## config.mk

```make
export PLATFORM = asap7
export DESIGN_NAME = axis_rx_check_module
export DESIGN_NICKNAME = d
export VERILOG_FILES = /design/src/rtl/axis_chk_pkg.sv /design/src/rtl/axis_rx_check_module_sat_cnt.sv /design/src/rtl/axis_rx_check_module.sv
export SDC_FILE = /design/constraint.sdc
export NUM_CORES = 1
export LEC_CHECK = 0
export ABC_CLOCK_PERIOD_IN_PS = 1170
export BUFFER_PORTS_ARGS = -buffer_cell BUFx2_ASAP7_75t_R
export CORE_MARGIN = 1
export CORE_UTILIZATION = 63
export CORNER = BC
export CTS_CLUSTER_DIAMETER = 50
export DETAILED_ROUTE_END_ITERATION = 8
export PLACE_DENSITY_LB_ADDON = 0.08
export RECOVER_POWER = 25
export SLEW_MARGIN = 10
export SYNTH_ARGS = -nofsm -noshare
export SYNTH_HDL_FRONTEND = slang
export SYNTH_SLANG_ARGS = --single-unit
export TNS_END_PERCENT = 10
```

## constraint.sdc

```tcl
# times in ps, capacitances in fF
create_clock -name i_clk -period 1170 [get_ports i_clk]
set_input_delay 234 -clock i_clk [delete_from_list [all_inputs] [get_ports i_clk]]
set_output_delay 234 -clock i_clk [all_outputs]
set_load 2 [all_outputs]
```

## src/rtl/axis_chk_pkg.sv

```systemverilog
// Shared definitions for the AXI-Stream RX traffic checker.
// Contents:
//   - frame classification codes (ERR_*)
//   - receive FSM state type
//   - statistics counter width
//   - popcount8 / keep_last_legal helpers used by the beat checks
package axis_chk_pkg;

  localparam int CNT_W = 32;

  localparam logic [2:0] ERR_GOOD  = 3'd0;
  localparam logic [2:0] ERR_TUSER = 3'd1;
  localparam logic [2:0] ERR_LEN   = 3'd2;
  localparam logic [2:0] ERR_KEEP  = 3'd3;
  localparam logic [2:0] ERR_PAT   = 3'd4;

  typedef enum logic [1:0] {
    IDLE = 2'd0,
    RECV = 2'd1,
    DROP = 2'd2
  } state_t;

  // Number of set bits in a byte-enable vector.
  function automatic logic [3:0] popcount8(input logic [7:0] v);
    logic [3:0] c;
    c = 4'd0;
    for (int i = 0; i < 8; i++) begin
      c = c + {3'd0, v[i]};
    end
    return c;
  endfunction

  // A last beat must carry a contiguous run of bytes starting at byte 0.
  function automatic logic keep_last_legal(input logic [7:0] k);
    logic ok;
    case (k)
      8'h01, 8'h03, 8'h07, 8'h0F,
      8'h1F, 8'h3F, 8'h7F, 8'hFF: ok = 1'b1;
      default:                    ok = 1'b0;
    endcase
    return ok;
  endfunction

endpackage

```

## src/rtl/axis_rx_check_module_sat_cnt.sv

```systemverilog
// Saturating statistics counter.
// Ports:
//   clk, rst_n : clock, asynchronous active-low reset
//   clr        : synchronous clear, wins over inc
//   inc        : count one event
//   cnt        : current count, sticks at all-ones
module sat_cnt32_module
  import axis_chk_pkg::*;
(
  input  logic             clk,
  input  logic             rst_n,
  input  logic             clr,
  input  logic             inc,
  output logic [CNT_W-1:0] cnt
);

  logic [CNT_W-1:0] cnt_r;

  // Counter register: clear has priority, increment stops at full scale.
  always_ff @(posedge clk or negedge rst_n) begin
    if (!rst_n) begin
      cnt_r <= {CNT_W{1'b0}};
    end else if (clr) begin
      cnt_r <= {CNT_W{1'b0}};
    end else if (inc && (cnt_r != {CNT_W{1'b1}})) begin
      cnt_r <= cnt_r + {{(CNT_W-1){1'b0}}, 1'b1};
    end else begin
      cnt_r <= cnt_r;
    end
  end

  assign cnt = cnt_r;

endmodule

```

## src/rtl/axis_rx_check_module.sv

```systemverilog
// Receive-side traffic checker for one 10G Ethernet channel.
// Consumes the MAC RX AXI-Stream (no backpressure), checks each frame
// for length window, tkeep legality, MAC bad-frame flag and payload
// pattern, reports one classification per frame and keeps saturating
// per-class statistics.
// Ports:
//   i_clk, i_rst_n     : MAC RX clock, asynchronous active-low reset
//   i_stat_rx_status   : link-up status; frames seen while down are dropped
//   i_clr_cnt          : synchronous clear of all statistics
//   s_axis_rx_*        : RX stream (tvalid/tdata/tlast/tkeep/tuser)
//   o_frame_done       : one-cycle pulse per classified frame
//   o_frame_ok/o_err_code/o_frame_len : result of the last classified frame
//   o_*_cnt            : per-class frame counters
module axis_rx_check_module
  import axis_chk_pkg::*;
#(
  parameter logic [7:0]  P_MIN_LENGTH = 8'd64,
  parameter logic [14:0] P_MAX_LENGTH = 15'd9600,
  parameter int          P_HDR_BEATS  = 2
)(
  input  logic        i_clk,
  input  logic        i_rst_n,
  input  logic        i_stat_rx_status,
  input  logic        i_clr_cnt,
  input  logic        s_axis_rx_tvalid,
  input  logic [63:0] s_axis_rx_tdata,
  input  logic        s_axis_rx_tlast,
  input  logic [7:0]  s_axis_rx_tkeep,
  input  logic        s_axis_rx_tuser,
  output logic        o_frame_done,
  output logic        o_frame_ok,
  output logic [2:0]  o_err_code,
  output logic [14:0] o_frame_len,
  output logic [31:0] o_good_cnt,
  output logic [31:0] o_tuser_cnt,
  output logic [31:0] o_len_cnt,
  output logic [31:0] o_keep_cnt,
  output logic [31:0] o_pat_cnt
);

  localparam logic [14:0] HDR_K   = 15'(P_HDR_BEATS);
  localparam logic [14:0] K_MAX   = 15'h7FFF;

  state_t      state_r;
  logic [14:0] beat_idx_r;   // index of the next beat while in RECV
  logic        keep_err_r;
  logic        pat_err_r;
  logic        frame_done_r;
  logic        frame_ok_r;
  logic [2:0]  err_code_r;
  logic [14:0] frame_len_r;

  logic [14:0] cur_k_s;
  logic [14:0] next_k_s;
  logic        keep_now_s;
  logic        pat_now_s;
  logic        keep_any_s;
  logic        pat_any_s;
  logic [18:0] len_wide_s;
  logic [14:0] len_sat_s;
  logic        len_err_s;
  logic [2:0]  err_s;
  logic        classify_s;

  // Per-beat checks and the classification that would apply if this beat ends the frame.
  always_comb begin
    // The first beat of a frame is always taken in IDLE, so its index is 0
    // and the sticky flags from any earlier frame are ignored there.
    if (state_r == IDLE) begin
      cur_k_s    = 15'd0;
      keep_any_s = 1'b0;
      pat_any_s  = 1'b0;
    end else begin
      cur_k_s    = beat_idx_r;
      keep_any_s = keep_err_r;
      pat_any_s  = pat_err_r;
    end

    if (cur_k_s == K_MAX) begin
      next_k_s = cur_k_s;
    end else begin
      next_k_s = cur_k_s + 15'd1;
    end

    if (s_axis_rx_tlast) begin
      keep_now_s = ~keep_last_legal(s_axis_rx_tkeep);
    end else begin
      keep_now_s = (s_axis_rx_tkeep != 8'hFF);
    end

    pat_now_s = 1'b0;
    if (cur_k_s >= HDR_K) begin
      for (int i = 0; i < 8; i++) begin
        if (s_axis_rx_tkeep[i] && (s_axis_rx_tdata[8*i +: 8] != cur_k_s[7:0])) begin
          pat_now_s = 1'b1;
        end else begin
          pat_now_s = pat_now_s;
        end
      end
    end else begin
      pat_now_s = 1'b0;
    end

    keep_any_s = keep_any_s | keep_now_s;
    pat_any_s  = pat_any_s  | pat_now_s;

    // 8*(beats-1) + bytes on the last beat, widened so overflow is visible.
    len_wide_s = {1'b0, cur_k_s, 3'b000} + {15'd0, popcount8(s_axis_rx_tkeep)};
    if (len_wide_s > 19'd32767) begin
      len_sat_s = 15'h7FFF;
      len_err_s = 1'b1;
    end else begin
      len_sat_s = len_wide_s[14:0];
      len_err_s = (len_sat_s < {7'd0, P_MIN_LENGTH}) || (len_sat_s > P_MAX_LENGTH);
    end

    if (s_axis_rx_tuser) begin
      err_s = ERR_TUSER;
    end else if (len_err_s) begin
      err_s = ERR_LEN;
    end else if (keep_any_s) begin
      err_s = ERR_KEEP;
    end else if (pat_any_s) begin
      err_s = ERR_PAT;
    end else begin
      err_s = ERR_GOOD;
    end

    classify_s = s_axis_rx_tvalid && s_axis_rx_tlast && i_stat_rx_status &&
                 ((state_r == IDLE) || (state_r == RECV));
  end

  // Receive FSM with registered classification outputs.
  always_ff @(posedge i_clk or negedge i_rst_n) begin
    if (!i_rst_n) begin
      state_r      <= IDLE;
      beat_idx_r   <= 15'd0;
      keep_err_r   <= 1'b0;
      pat_err_r    <= 1'b0;
      frame_done_r <= 1'b0;
      frame_ok_r   <= 1'b0;
      err_code_r   <= 3'd0;
      frame_len_r  <= 15'd0;
    end else begin
      frame_done_r <= 1'b0;
      if (classify_s) begin
        frame_done_r <= 1'b1;
        frame_ok_r   <= (err_s == ERR_GOOD);
        err_code_r   <= err_s;
        frame_len_r  <= len_sat_s;
      end
      case (state_r)
        IDLE: begin
          if (s_axis_rx_tvalid && !s_axis_rx_tlast) begin
            if (i_stat_rx_status) begin
              state_r    <= RECV;
              beat_idx_r <= next_k_s;
              keep_err_r <= keep_now_s;
              pat_err_r  <= pat_now_s;
            end else begin
              state_r <= DROP;
            end
          end
        end
        RECV: begin
          if (!i_stat_rx_status) begin
            // A frame that loses link is abandoned; if its last beat is
            // already here there is nothing further to discard.
            state_r <= (s_axis_rx_tvalid && s_axis_rx_tlast) ? IDLE : DROP;
          end else if (s_axis_rx_tvalid) begin
            if (s_axis_rx_tlast) begin
              state_r <= IDLE;
            end else begin
              beat_idx_r <= next_k_s;
              keep_err_r <= keep_any_s;
              pat_err_r  <= pat_any_s;
            end
          end
        end
        DROP: begin
          if (s_axis_rx_tvalid && s_axis_rx_tlast) begin
            state_r <= IDLE;
          end
        end
        default: begin
          state_r <= IDLE;
        end
      endcase
    end
  end

  sat_cnt32_module u_good_cnt (
    .clk(i_clk), .rst_n(i_rst_n), .clr(i_clr_cnt),
    .inc(classify_s && (err_s == ERR_GOOD)), .cnt(o_good_cnt));
  sat_cnt32_module u_tuser_cnt (
    .clk(i_clk), .rst_n(i_rst_n), .clr(i_clr_cnt),
    .inc(classify_s && (err_s == ERR_TUSER)), .cnt(o_tuser_cnt));
  sat_cnt32_module u_len_cnt (
    .clk(i_clk), .rst_n(i_rst_n), .clr(i_clr_cnt),
    .inc(classify_s && (err_s == ERR_LEN)), .cnt(o_len_cnt));
  sat_cnt32_module u_keep_cnt (
    .clk(i_clk), .rst_n(i_rst_n), .clr(i_clr_cnt),
    .inc(classify_s && (err_s == ERR_KEEP)), .cnt(o_keep_cnt));
  sat_cnt32_module u_pat_cnt (
    .clk(i_clk), .rst_n(i_rst_n), .clr(i_clr_cnt),
    .inc(classify_s && (err_s == ERR_PAT)), .cnt(o_pat_cnt));

  assign o_frame_done = frame_done_r;
  assign o_frame_ok   = frame_ok_r;
  assign o_err_code   = err_code_r;
  assign o_frame_len  = frame_len_r;

endmodule

```

==> flow_summary.json, run 1 <==
{
  "grt_pass1_wl_microns": 6930,
  "grt-busiest-layer": "M2",
  "cts_buffers": 17,
  "synthCells": 1544,
  "grt_use_m4_pct": 3.787,
  "maxSlewHeadroom_pct": -16.48,
  "cts_resized": 0,
  "path_class": "in -> reg",
  "die_area_sq_um": 390.1,
  "rsz0062_at_grt": "no",
  "critPathLaunchType": "primary input",
  "fin_crit_sh_pct": 70.81,
  "cap_violations": 1,
  "clk_latency_ps": 67,
  "crit_fanout": 53,
  "yosysTopAreaCell": "DFFASRHQNx1",
  "synthFlopType": "DFFASRHQNx1",
  "synth_cell_types": 45,
  "ys_warn_count": 1,
  "place_ws_ps": 287.4,
  "setup_tns_ps": 0,
  "cts.sinks": 199,
  "rr_endpoint": "u_pat_cnt.cnt[27]",
  "synth.avg_cell_area_sq_um": 0.1286,
  "drt_iter0_markers": 546,
  "yosys.area.top_type_share_pct": 38.00,
  "antenna_cells": 0,
  "ant_nets": 0,
  "async_flop_share_pct": 100.0,
  "ir_drop_mv": 1.281,
  "grt-ovfl-total": 0,
  "cts_setup_buffers": 0,
  "cp.arrival_ps": 876,
  "cts.htree.levels": 4,
  "reg2reg_depth": 10,
  "worst_slack_ps": 341.5,
  "die_x_microns": 19.75,
  "die_h_microns": 19.75,
  "cts_buffer_depth": 2,
  "path_clk_slew_ps": 13,
  "fin_skew_ps": 6.014,
  "worstHoldStart": "o_frame_len[7]",
  "tightest_slew_ps": 372.7,
  "cts_root_buffer": "BUFx4",
  "hold_viol": 0,
  "p_leak_nw": 117.7,
  "drive_above_1_share_pct": 27.91,
  "dr.pass1.iters": 4,
  "initial_utilization_pct": 63.87,
  "wl_per_cell_microns": 2.073,
  "wl_microns": 4332,
  "cp.required_ps": 1217,
  "hold_buffers": 0,
  "io_buffers": 258,
  "seq_area_frac_synth_pct": 38.00,
  "powerDensity_mw_per_mm2": 2559,
  "vias_per_cell": 7.543,
  "coreArea_sq_um": 310.8,
  "setup_viol": 0,
  "nets": 2032,
  "place_hpwl_microns": 3263,
  "ys_ff_latch": 199,
  "syn_area_sq_um": 198.5,
  "grt_max_degree": 99,
  "worstHoldPathCells": 1,
  "worstSetupEndpointType": "register",
  "syn_to_final_growth_pct": 15.26,
  "cts_tree": "done",
  "globalplace.congestion": 0.5875,
  "synth_area_leaders": "DFFASRHQNx1 38%, INVx1 5.9%, OR3x1 5.5%",
  "violations": "max-capacitance violations, max-slew violations",
  "fin_crit_ps": 828.5,
  "timing.fmax_mhz": 1207,
  "r2r_start": "state_r[0]",
  "worstHoldEndpoint": "o_frame_len[7]",
  "drc": 0,
  "rrSetupSlack_ps": 577,
  "worst_hold_path_type": "reg -> reg",
  "globalRoutem2Util_pct": 29.85,
  "grt_pass1_vias": 14410,
  "io_pins": 259,
  "grt_use_m3_pct": 28.62,
  "slew_violations": 99,
  "outcome": "finished, violations left",
  "globalRouteTotalUtil_pct": 13.39,
  "row_count": 65,
  "vias": 15760
}
==> placed cells by master (no fill, tap or decap), types with 25 or more instances in the layout <==
master         n
BUFx2        261
OR3x1        124
INVx1        267
AND3x1       119
AO21x1        74
DFFASRHQNx1  199
NAND2x1       97
AOI21x1       34
OA21x2        25
OR2x2         43
XNOR2x2       54
AND2x2        59
OA211x2       38
NOR2x1        52
TIEHIx1      199
OAI21x1       51
OR4x1         88
==> per-stage QoR <==
step	hold WS [ps]	utilization, %	cells	power, W	instance area, sq um
finish	38.94	73.62	2090	0.0005857	228.8
global route	39.58	73.62	2090	0.0006026	228.8
CTS	38.73	73.64	2090	0.0005858	228.9
detailed placement	38.57	72.05	2060	0.0003947	223.9
global placement	38.49	72.05	2060	0.0003926	223.9
floorplan	37.11	-	1742	0.0003575	207.2
==> flip-flops by register name (all words and copies together) (netlist names) <==
| register | flops |
|---|---|
| u_good_cnt.cnt | 32 |
| pat_err_r | 1 |
| keep_err_r | 1 |
| o_frame_ok | 1 |
| u_pat_cnt.cnt | 32 |
| o_frame_done | 1 |
| u_len_cnt.cnt | 32 |
| u_keep_cnt.cnt | 32 |
| o_frame_len | 15 |
| beat_idx_r | 15 |
| state_r | 2 |
| o_err_code | 3 |
| u_tuser_cnt.cnt | 32 |
==> cell type report <==
cell class                      count  area, sq um
Inverter                          268        11.74
Clock inverter                     10        1.050
Timing Repair Buffer              261        19.04
Tie cell                          199        8.704
Clock buffer                       20        3.907
Fill cell                        1719        82.01
Sequential cell                   199        75.44
Multi-Input combinational cell   1003        105.2
Tap cell                          130        3.791
==> cells by family (layout without fill, tap and decap cells) <==
group / Yosys count / in the layout / synth area share, %
AO/OA/AOI/OAI: 283 / 283 / 16.67
buffers and inverters: 341 / 559 / 9.011
flip-flops: 199 / 199 / 38.00
XOR/XNOR: 68 / 68 / 5.508
AND/OR/NAND/NOR: 648 / 648 / 30.38
adder cells (fa/ha/maj): 4 / 4 / 0.4113
other: 1 / 199 / 0.02203
==> per-layer routing <==
layer,up-vias,wire [microns]
M4,162,558
M5,0,146
M6,0,0
M3,1249,2230
M7,-,0
M1,5860,-
M2,8493,1396
==> critical path, stage by stage <==
cell	delay, ps
BUFx2	12
INVx1	14
FAx1	54
INVx1	12
FAx1	54
INVx1	13
FAx1	90
NAND2x1	32
FAx1	27
AND3x1	25
NAND2x1	20
OR4x1	23
XOR2x2	32
AND5x1	34
OR3x2	18
NOR2x1	8
OA211x2	83
NAND2x1	47
OA211x2	28
==> cells in the mapped netlist, types with 3 or more instances <==
master         n
AO32x1        11
BUFx6f         4
XOR2x2        12
OA31x2        10
OR3x1        124
OAI21x1       51
OA21x2        25
NAND3x1        5
AOI21x1       34
NOR3x1         7
BUFx3         15
AND4x1        16
NOR2x1        52
NAND2x1       97
FAx1           4
OA211x2       38
INVx1        267
AO21x1        74
AND3x1       119
AO22x1         8
AOI22x1       15
AO31x2         5
OR2x2         43
OAI22x1        4
AND2x2        59
BUFx4f         3
DFFASRHQNx1  199
XNOR2x2       54
AND5x1         8
AOI211x1       5
OR4x1         88
BUFx2         50
OR5x1         24
==> power by group <==
group          switching, W  leakage [nW]  internal (W)
logic              0.000101          93.1     0.0000883
clock network     0.0000955          4.32     0.0000984
registers         0.0000287          20.3      0.000174
==> worst max-delay path by stage <==
stage,start,end,slack (ps),cells after the start
after floorplan,s_axis_rx_tkeep[1],u_good_cnt.cnt[3],399,20
after global placement,s_axis_rx_tkeep[1],u_pat_cnt.cnt[25],302,19
after detailed placement,s_axis_rx_tkeep[1],u_pat_cnt.cnt[27],287,19
after CTS,s_axis_rx_tkeep[1],u_pat_cnt.cnt[25],350,19
after global routing,s_axis_rx_tkeep[1],u_pat_cnt.cnt[25],327,19
final,s_axis_rx_tkeep[1],u_pat_cnt.cnt[27],341,19
Note: power is estimated with default switching activity, not from simulation.
==> run 2, diff against run 1 <==
--- a/config.mk
+++ b/config.mk
@@ -5,10 +5,10 @@
 export SDC_FILE = /design/constraint.sdc
 export NUM_CORES = 1
 export LEC_CHECK = 0
-export ABC_CLOCK_PERIOD_IN_PS = 1170
+export ABC_CLOCK_PERIOD_IN_PS = 855
 export BUFFER_PORTS_ARGS = -buffer_cell BUFx2_ASAP7_75t_R
 export CORE_MARGIN = 1
-export CORE_UTILIZATION = 63
+export CORE_UTILIZATION = 58
 export CORNER = BC
 export CTS_CLUSTER_DIAMETER = 50
 export DETAILED_ROUTE_END_ITERATION = 8
==> constraint.sdc (replaced) <==
# times in ps, capacitances in fF
create_clock -name i_clk -period 855 [get_ports i_clk]
set_input_delay 171 -clock i_clk [delete_from_list [all_inputs] [get_ports i_clk]]
set_output_delay 171 -clock i_clk [all_outputs]
set_load 2 [all_outputs]
==> flow_summary.json, run 2 (synthesized netlist as in run 1, its figures left out) <==
{
  "worstHoldStart": "o_frame_len[7]",
  "ant_nets": 0,
  "vias": 15850,
  "drt_iter0_markers": 468,
  "antenna_cells": 0,
  "p_total_w": 0.0008158,
  "coreArea_sq_um": 339.1,
  "globalRouteTotalUtil_pct": 12.78,
  "wl_per_cell_microns": 2.128,
  "cp.arrival_ps": 796,
  "design_area_sq_um": 230.3,
  "grt_pass1_wl_microns": 6994,
  "maxSlewHeadroom_pct": -11.96,
  "cap_violations": 0,
  "crit_slowest_cell": "FAx1",
  "setup_tns_ps": 0,
  "ir_drop_mv": 1.633,
  "register_area_sq_um": 75.44,
  "setup_viol": 0,
  "cts_buffers": 17,
  "placed_area_sq_um": 224.5,
  "cts_tree": "done",
  "fin_skew_ps": 6.131,
  "rr_endpoint": "u_pat_cnt.cnt[0]",
  "drive_above_1_share_pct": 28.09,
  "dr.pass1.iters": 4,
  "multi_input_area_sq_um": 105.2,
  "wl_m2_microns": 1524,
  "violations": "max-slew violations",
  "fin_util_pct": 67.92,
  "wl_m4_microns": 559,
  "path_buf_inv": 5,
  "fin_crit_sh_pct": 87.56,
  "clk_latency_ps": 66,
  "critPathLaunchType": "primary input",
  "rrSetupSlack_ps": 290,
  "worst_path_most_repeated_cell": "FAx1",
  "path_delay_family": "adder cells",
  "slew_violations": 49,
  "worst_hold_path_type": "reg -> reg",
  "drc": 0,
  "worstHoldEndpoint": "o_frame_len[7]",
  "final_cells": 2101,
  "crit_chain": "BUFx2 -> INVx1 -> FAx1 -> INVx1 -> FAx1 -> INVx1 -> FAx1 -> NAND2x1 -> FAx1 -> AND3x1 -> NAND2x1 -> OR4x1 -> XOR2x2 -> AND5x1 -> OR3x2 -> NOR2x1 -> OA211x2 -> BUFx6f -> XNOR2x2 -> AND2x2",
  "cts_setup_buffers": 0,
  "cts_root_buffer": "BUFx4",
  "hold_viol": 0,
  "worstHoldPathCells": 1,
  "rsz0062_at_grt": "no",
  "cts_buffer_depth": 2,
  "row_count": 68,
  "die_h_microns": 20.50,
  "r2r_start": "state_r[0]",
  "die_area_sq_um": 420.3,
  "outcome": "finished, violations left",
  "initial_utilization_pct": 58.55,
  "tightest_slew_ps": 358.3,
  "hold_buffers": 0,
  "grt_pass1_vias": 14280,
  "syn_to_final_growth_pct": 16.00,
  "max_stage_delay_ps": 89,
  "vias_per_cell": 7.545,
  "placed_cells": 2069,
  "place_hpwl_microns": 3349,
  "grt-ovfl-total": 0,
  "cts.htree.levels": 4,
  "m3_length_microns": 2223,
  "io_pins": 259,
  "cts_resized": 0,
  "crit_fanout": 33,
  "io_buffers": 258,
  "fill_cells": 1915,
  "path_clk_slew_ps": 16,
  "globalplace.congestion": 0.6096,
  "powerDensity_mw_per_mm2": 3542,
  "grt_max_degree": 103,
  "cp.required_ps": 903,
  "reg2reg_depth": 11,
  "worstSetupEndpointType": "register",
  "timing.fmax_mhz": 1336,
  "fin_crit_ps": 748.6,
  "final_common_cell": "INVx1",
  "layout_common_cells": "267 x INVx1, 260 x BUFx2, 199 x DFFASRHQNx1, 199 x TIEHIx1, 124 x OR3x1",
  "die_x_microns": 20.50,
  "nets": 2035,
  "p_leak_nw": 118.6,
  "cts.sinks": 199,
  "wl_microns": 4470,
  "path_class": "in -> reg"
}
-- run 2: cell count changes in the layout (fill, tap and decap cells not counted), sizes merged --
| cell | change |
|---|---|
| BUF | +2 |
| CKINVDC | +3 |
-- run 2: worst max path at each step --
stage / startpoint / to / depth (start not counted)
after floorplan: s_axis_rx_tkeep[1] / u_good_cnt.cnt[3] / 20
after global routing: s_axis_rx_tkeep[1] / u_good_cnt.cnt[18] / 20
after CTS: s_axis_rx_tkeep[3] / u_good_cnt.cnt[14] / 20
after detailed placement: s_axis_rx_tkeep[3] / u_good_cnt.cnt[14] / 20
after global placement: s_axis_rx_tkeep[1] / u_good_cnt.cnt[14] / 20
final: s_axis_rx_tkeep[3] / u_pat_cnt.cnt[0] / 20
-- run 2: layout make-up --
class                   count  share of cell area, %
clock inverters            13                 0.9116
well taps                 136                  1.722
repair buffers            264                  8.433
clock buffers              19                  1.640
multi-input cells        1003                  45.66
inverters                 268                  5.096
tie cells                 199                  3.779
flip-flops and latches    199                  32.76
-- run 2: metal layers --
metal / share of wire [%] / GRT usage (%)
M2: 34 / 29.73
M3: 50 / 25.94
M4: 13 / 3.792
M5: 3.6 / 3.168
M6: 0 / 0
M7: 0 / 0
-- run 2: per-stage QoR --
stage,hold slack (ps),setup WS [ps]
4_1_cts,38.49,123.5
2_1_floorplan,37.11,146.8
3_3_place_gp,38.56,72.01
3_5_place_dp,38.35,58.65
6_report,38.20,106.4
5_1_grt,40.04,98.76
-- run 2: where the power goes --
group | total, W | internal (W) | switching (W)
clock | 0.000277 | 0.000135 | 0.000142
sequential | 0.000277 | 0.000237 | 0.0000400
combinational | 0.000261 | 0.000121 | 0.000140
==> run 3, diff against run 2 <==
--- a/config.mk
+++ b/config.mk
@@ -7,7 +7,6 @@
 export LEC_CHECK = 0
 export ABC_CLOCK_PERIOD_IN_PS = 855
 export BUFFER_PORTS_ARGS = -buffer_cell BUFx2_ASAP7_75t_R
-export CORE_MARGIN = 1
 export CORE_UTILIZATION = 58
 export CORNER = BC
 export CTS_CLUSTER_DIAMETER = 50
==> constraint.sdc (replaced) <==
# times in ps, capacitances in fF
create_clock -name i_clk -period 855 [get_ports i_clk]
set_input_delay 128.25 -clock i_clk [delete_from_list [all_inputs] [get_ports i_clk]]
set_output_delay 128.25 -clock i_clk [all_outputs]
set_load 2 [all_outputs]
==> flow_summary.json, run 3 (synthesized netlist as in run 1, its figures left out) <==
{
  "outcome": "finished, violations left",
  "violations": "max-capacitance violations, max-slew violations",
  "layout_common_cells": "266 x INVx1, 260 x BUFx2, 199 x DFFASRHQNx1, 199 x TIEHIx1, 124 x OR3x1",
  "globalRouteTotalUtil_pct": 12.72,
  "wl_m2_microns": 1569,
  "syn_to_final_growth_pct": 15.88,
  "antenna_cells": 0,
  "vias": 16010,
  "timing.fmax_mhz": 1400,
  "placed_cells": 2067,
  "p_switching_w": 0.0003245,
  "coreArea_sq_um": 339.1,
  "setup_tns_ps": 0,
  "fin_crit_ps": 714.5,
  "drive_above_1_share_pct": 28.07,
  "path_clk_slew_ps": 18,
  "setup_viol": 0,
  "cts_setup_buffers": 0,
  "p_clk_share_pct": 33.7,
  "powerDensity_mw_per_mm2": 3533,
  "cts.sinks": 199,
  "cts_resized": 0,
  "drt_iter0_markers": 297,
  "die_h_microns": 20.50,
  "cts.htree.levels": 4,
  "io_buffers": 258,
  "wl_m4_microns": 533,
  "max_stage_delay_ps": 92,
  "path_class": "in -> reg",
  "tightest_slew_ps": 412.9,
  "dr.max_layer_used": "M5",
  "m3_length_microns": 2223,
  "grt_pass1_vias": 14170,
  "rsz0062_at_grt": "no",
  "slew_violations": 202,
  "fin_skew_ps": 6.040,
  "grt_max_degree": 102,
  "critPathLaunchType": "primary input",
  "p_seq_share_pct": 34.1,
  "worstSetupEndpointType": "register",
  "row_count": 68,
  "fin_util_pct": 67.85,
  "dr.pass1.iters": 4,
  "cts_tree": "done",
  "cts_root_buffer": "BUFx4",
  "path_delay_family": "adder cells",
  "hold_buffers": 0,
  "path_buf_inv": 5,
  "drc": 0,
  "p_leak_nw": 118.2,
  "cp.required_ps": 902,
  "io_pins": 259,
  "final_cells": 2099,
  "r2r_start": "state_r[0]",
  "sw_frac_of_total_pct": 39.93,
  "comb_power_share_pct": 32.2,
  "ant_nets": 0,
  "cp.arrival_ps": 761,
  "hold_viol": 0,
  "place_hpwl_microns": 3342,
  "nets": 2033,
  "cts_buffer_depth": 2,
  "final_common_cell": "INVx1",
  "wl_microns": 4501,
  "clk_latency_ps": 67,
  "maxSlewHeadroom_pct": -29.02,
  "cap_violations": 2,
  "globalplace.congestion": 0.6128,
  "vias_per_cell": 7.629,
  "crit_chain": "BUFx2 -> INVx1 -> FAx1 -> INVx1 -> FAx1 -> INVx1 -> FAx1 -> NAND2x1 -> FAx1 -> AND3x1 -> NAND2x1 -> OR4x1 -> XOR2x2 -> AND5x1 -> OR3x2 -> NOR2x1 -> OA211x2 -> BUFx3 -> XNOR2x2 -> AND2x2",
  "crit_fanout": 33,
  "grt_pass1_wl_microns": 6965,
  "placed_area_sq_um": 224.3,
  "setup.worst_path.start": "s_axis_rx_tkeep[1]",
  "reg2reg_depth": 10,
  "die_x_microns": 20.50,
  "whs_ps": 38.49,
  "worst_path_most_repeated_cell": "FAx1",
  "rr_endpoint": "u_good_cnt.cnt[23]",
  "ir_drop_mv": 1.533,
  "endpoint": "u_pat_cnt.cnt[0]",
  "rrSetupSlack_ps": 273,
  "grt-ovfl-total": 0,
  "design_area_sq_um": 230.1,
  "crit_slowest_cell": "FAx1",
  "p_int_w": 0.0004881,
  "fill_cells": 1895,
  "path_depth": 20,
  "fin_crit_sh_pct": 83.57,
  "initial_utilization_pct": 58.55,
  "die_area_sq_um": 420.3,
  "cts_buffers": 17,
  "wl_per_cell_microns": 2.144,
  "worst_hold_path_type": "reg -> reg"
}
run 3: cell types whose count changed in the layout (fill, tap and decap cells not counted), sizes merged:
cell	previous run	this run
BUF	283	281
run 3: cell type report:
| type | count | area [sq um] | share of cell area, % |
|---|---|---|---|
| multi-input combinational | 1003 | 105.2 | 45.71 |
| clock inverter | 13 | 2.216 | 0.9633 |
| inverter | 268 | 11.75 | 5.108 |
| clock buffer | 19 | 3.616 | 1.572 |
| sequential | 199 | 75.44 | 32.79 |
| timing repair buffer | 262 | 19.20 | 8.347 |
| tie | 199 | 8.704 | 3.784 |
| tap | 136 | 3.966 | 1.724 |
run 3: through the flow:
stage,worst slack (ps),power [W]
5_1_grt,122.6,0.0008363
6_report,140.5,0.0008127
2_1_floorplan,189.5,0.0004891
3_5_place_dp,87.02,0.0005406
3_3_place_gp,98.51,0.0005398
4_1_cts,151.3,0.0008132
run 3: worst min-delay path by stage:
stage	to	start	slack [ps]	cells after the start
floorplan	o_frame_ok	o_frame_ok	37	1
global placement	o_frame_ok	o_frame_ok	38	1
detailed placement	o_frame_len[9]	o_frame_len[9]	38	1
CTS	o_frame_ok	o_frame_ok	39	1
global route	o_frame_ok	o_frame_ok	40	1
finish	o_frame_ok	o_frame_ok	38	1
run 3: power by group through the flow:
stage	combinational [W]	clock (W)	sequential (W)
final	0.000262	0.000274	0.000277
after global routing	0.000271	0.000286	0.000278
after CTS	0.000260	0.000277	0.000276
after detailed placement	0.000259	0	0.000282
after global placement	0.000258	0	0.000282
after floorplan	0.000232	0	0.000257
run 3: routing by layer:
metal / vias up / GRT usage (%)
M3: 1150 / 25.55
M7: - / 0
M6: 0 / 0
M4: 196 / 3.961
M1: 5864 / -
M2: 8804 / 29.69
M5: 0 / 3.247
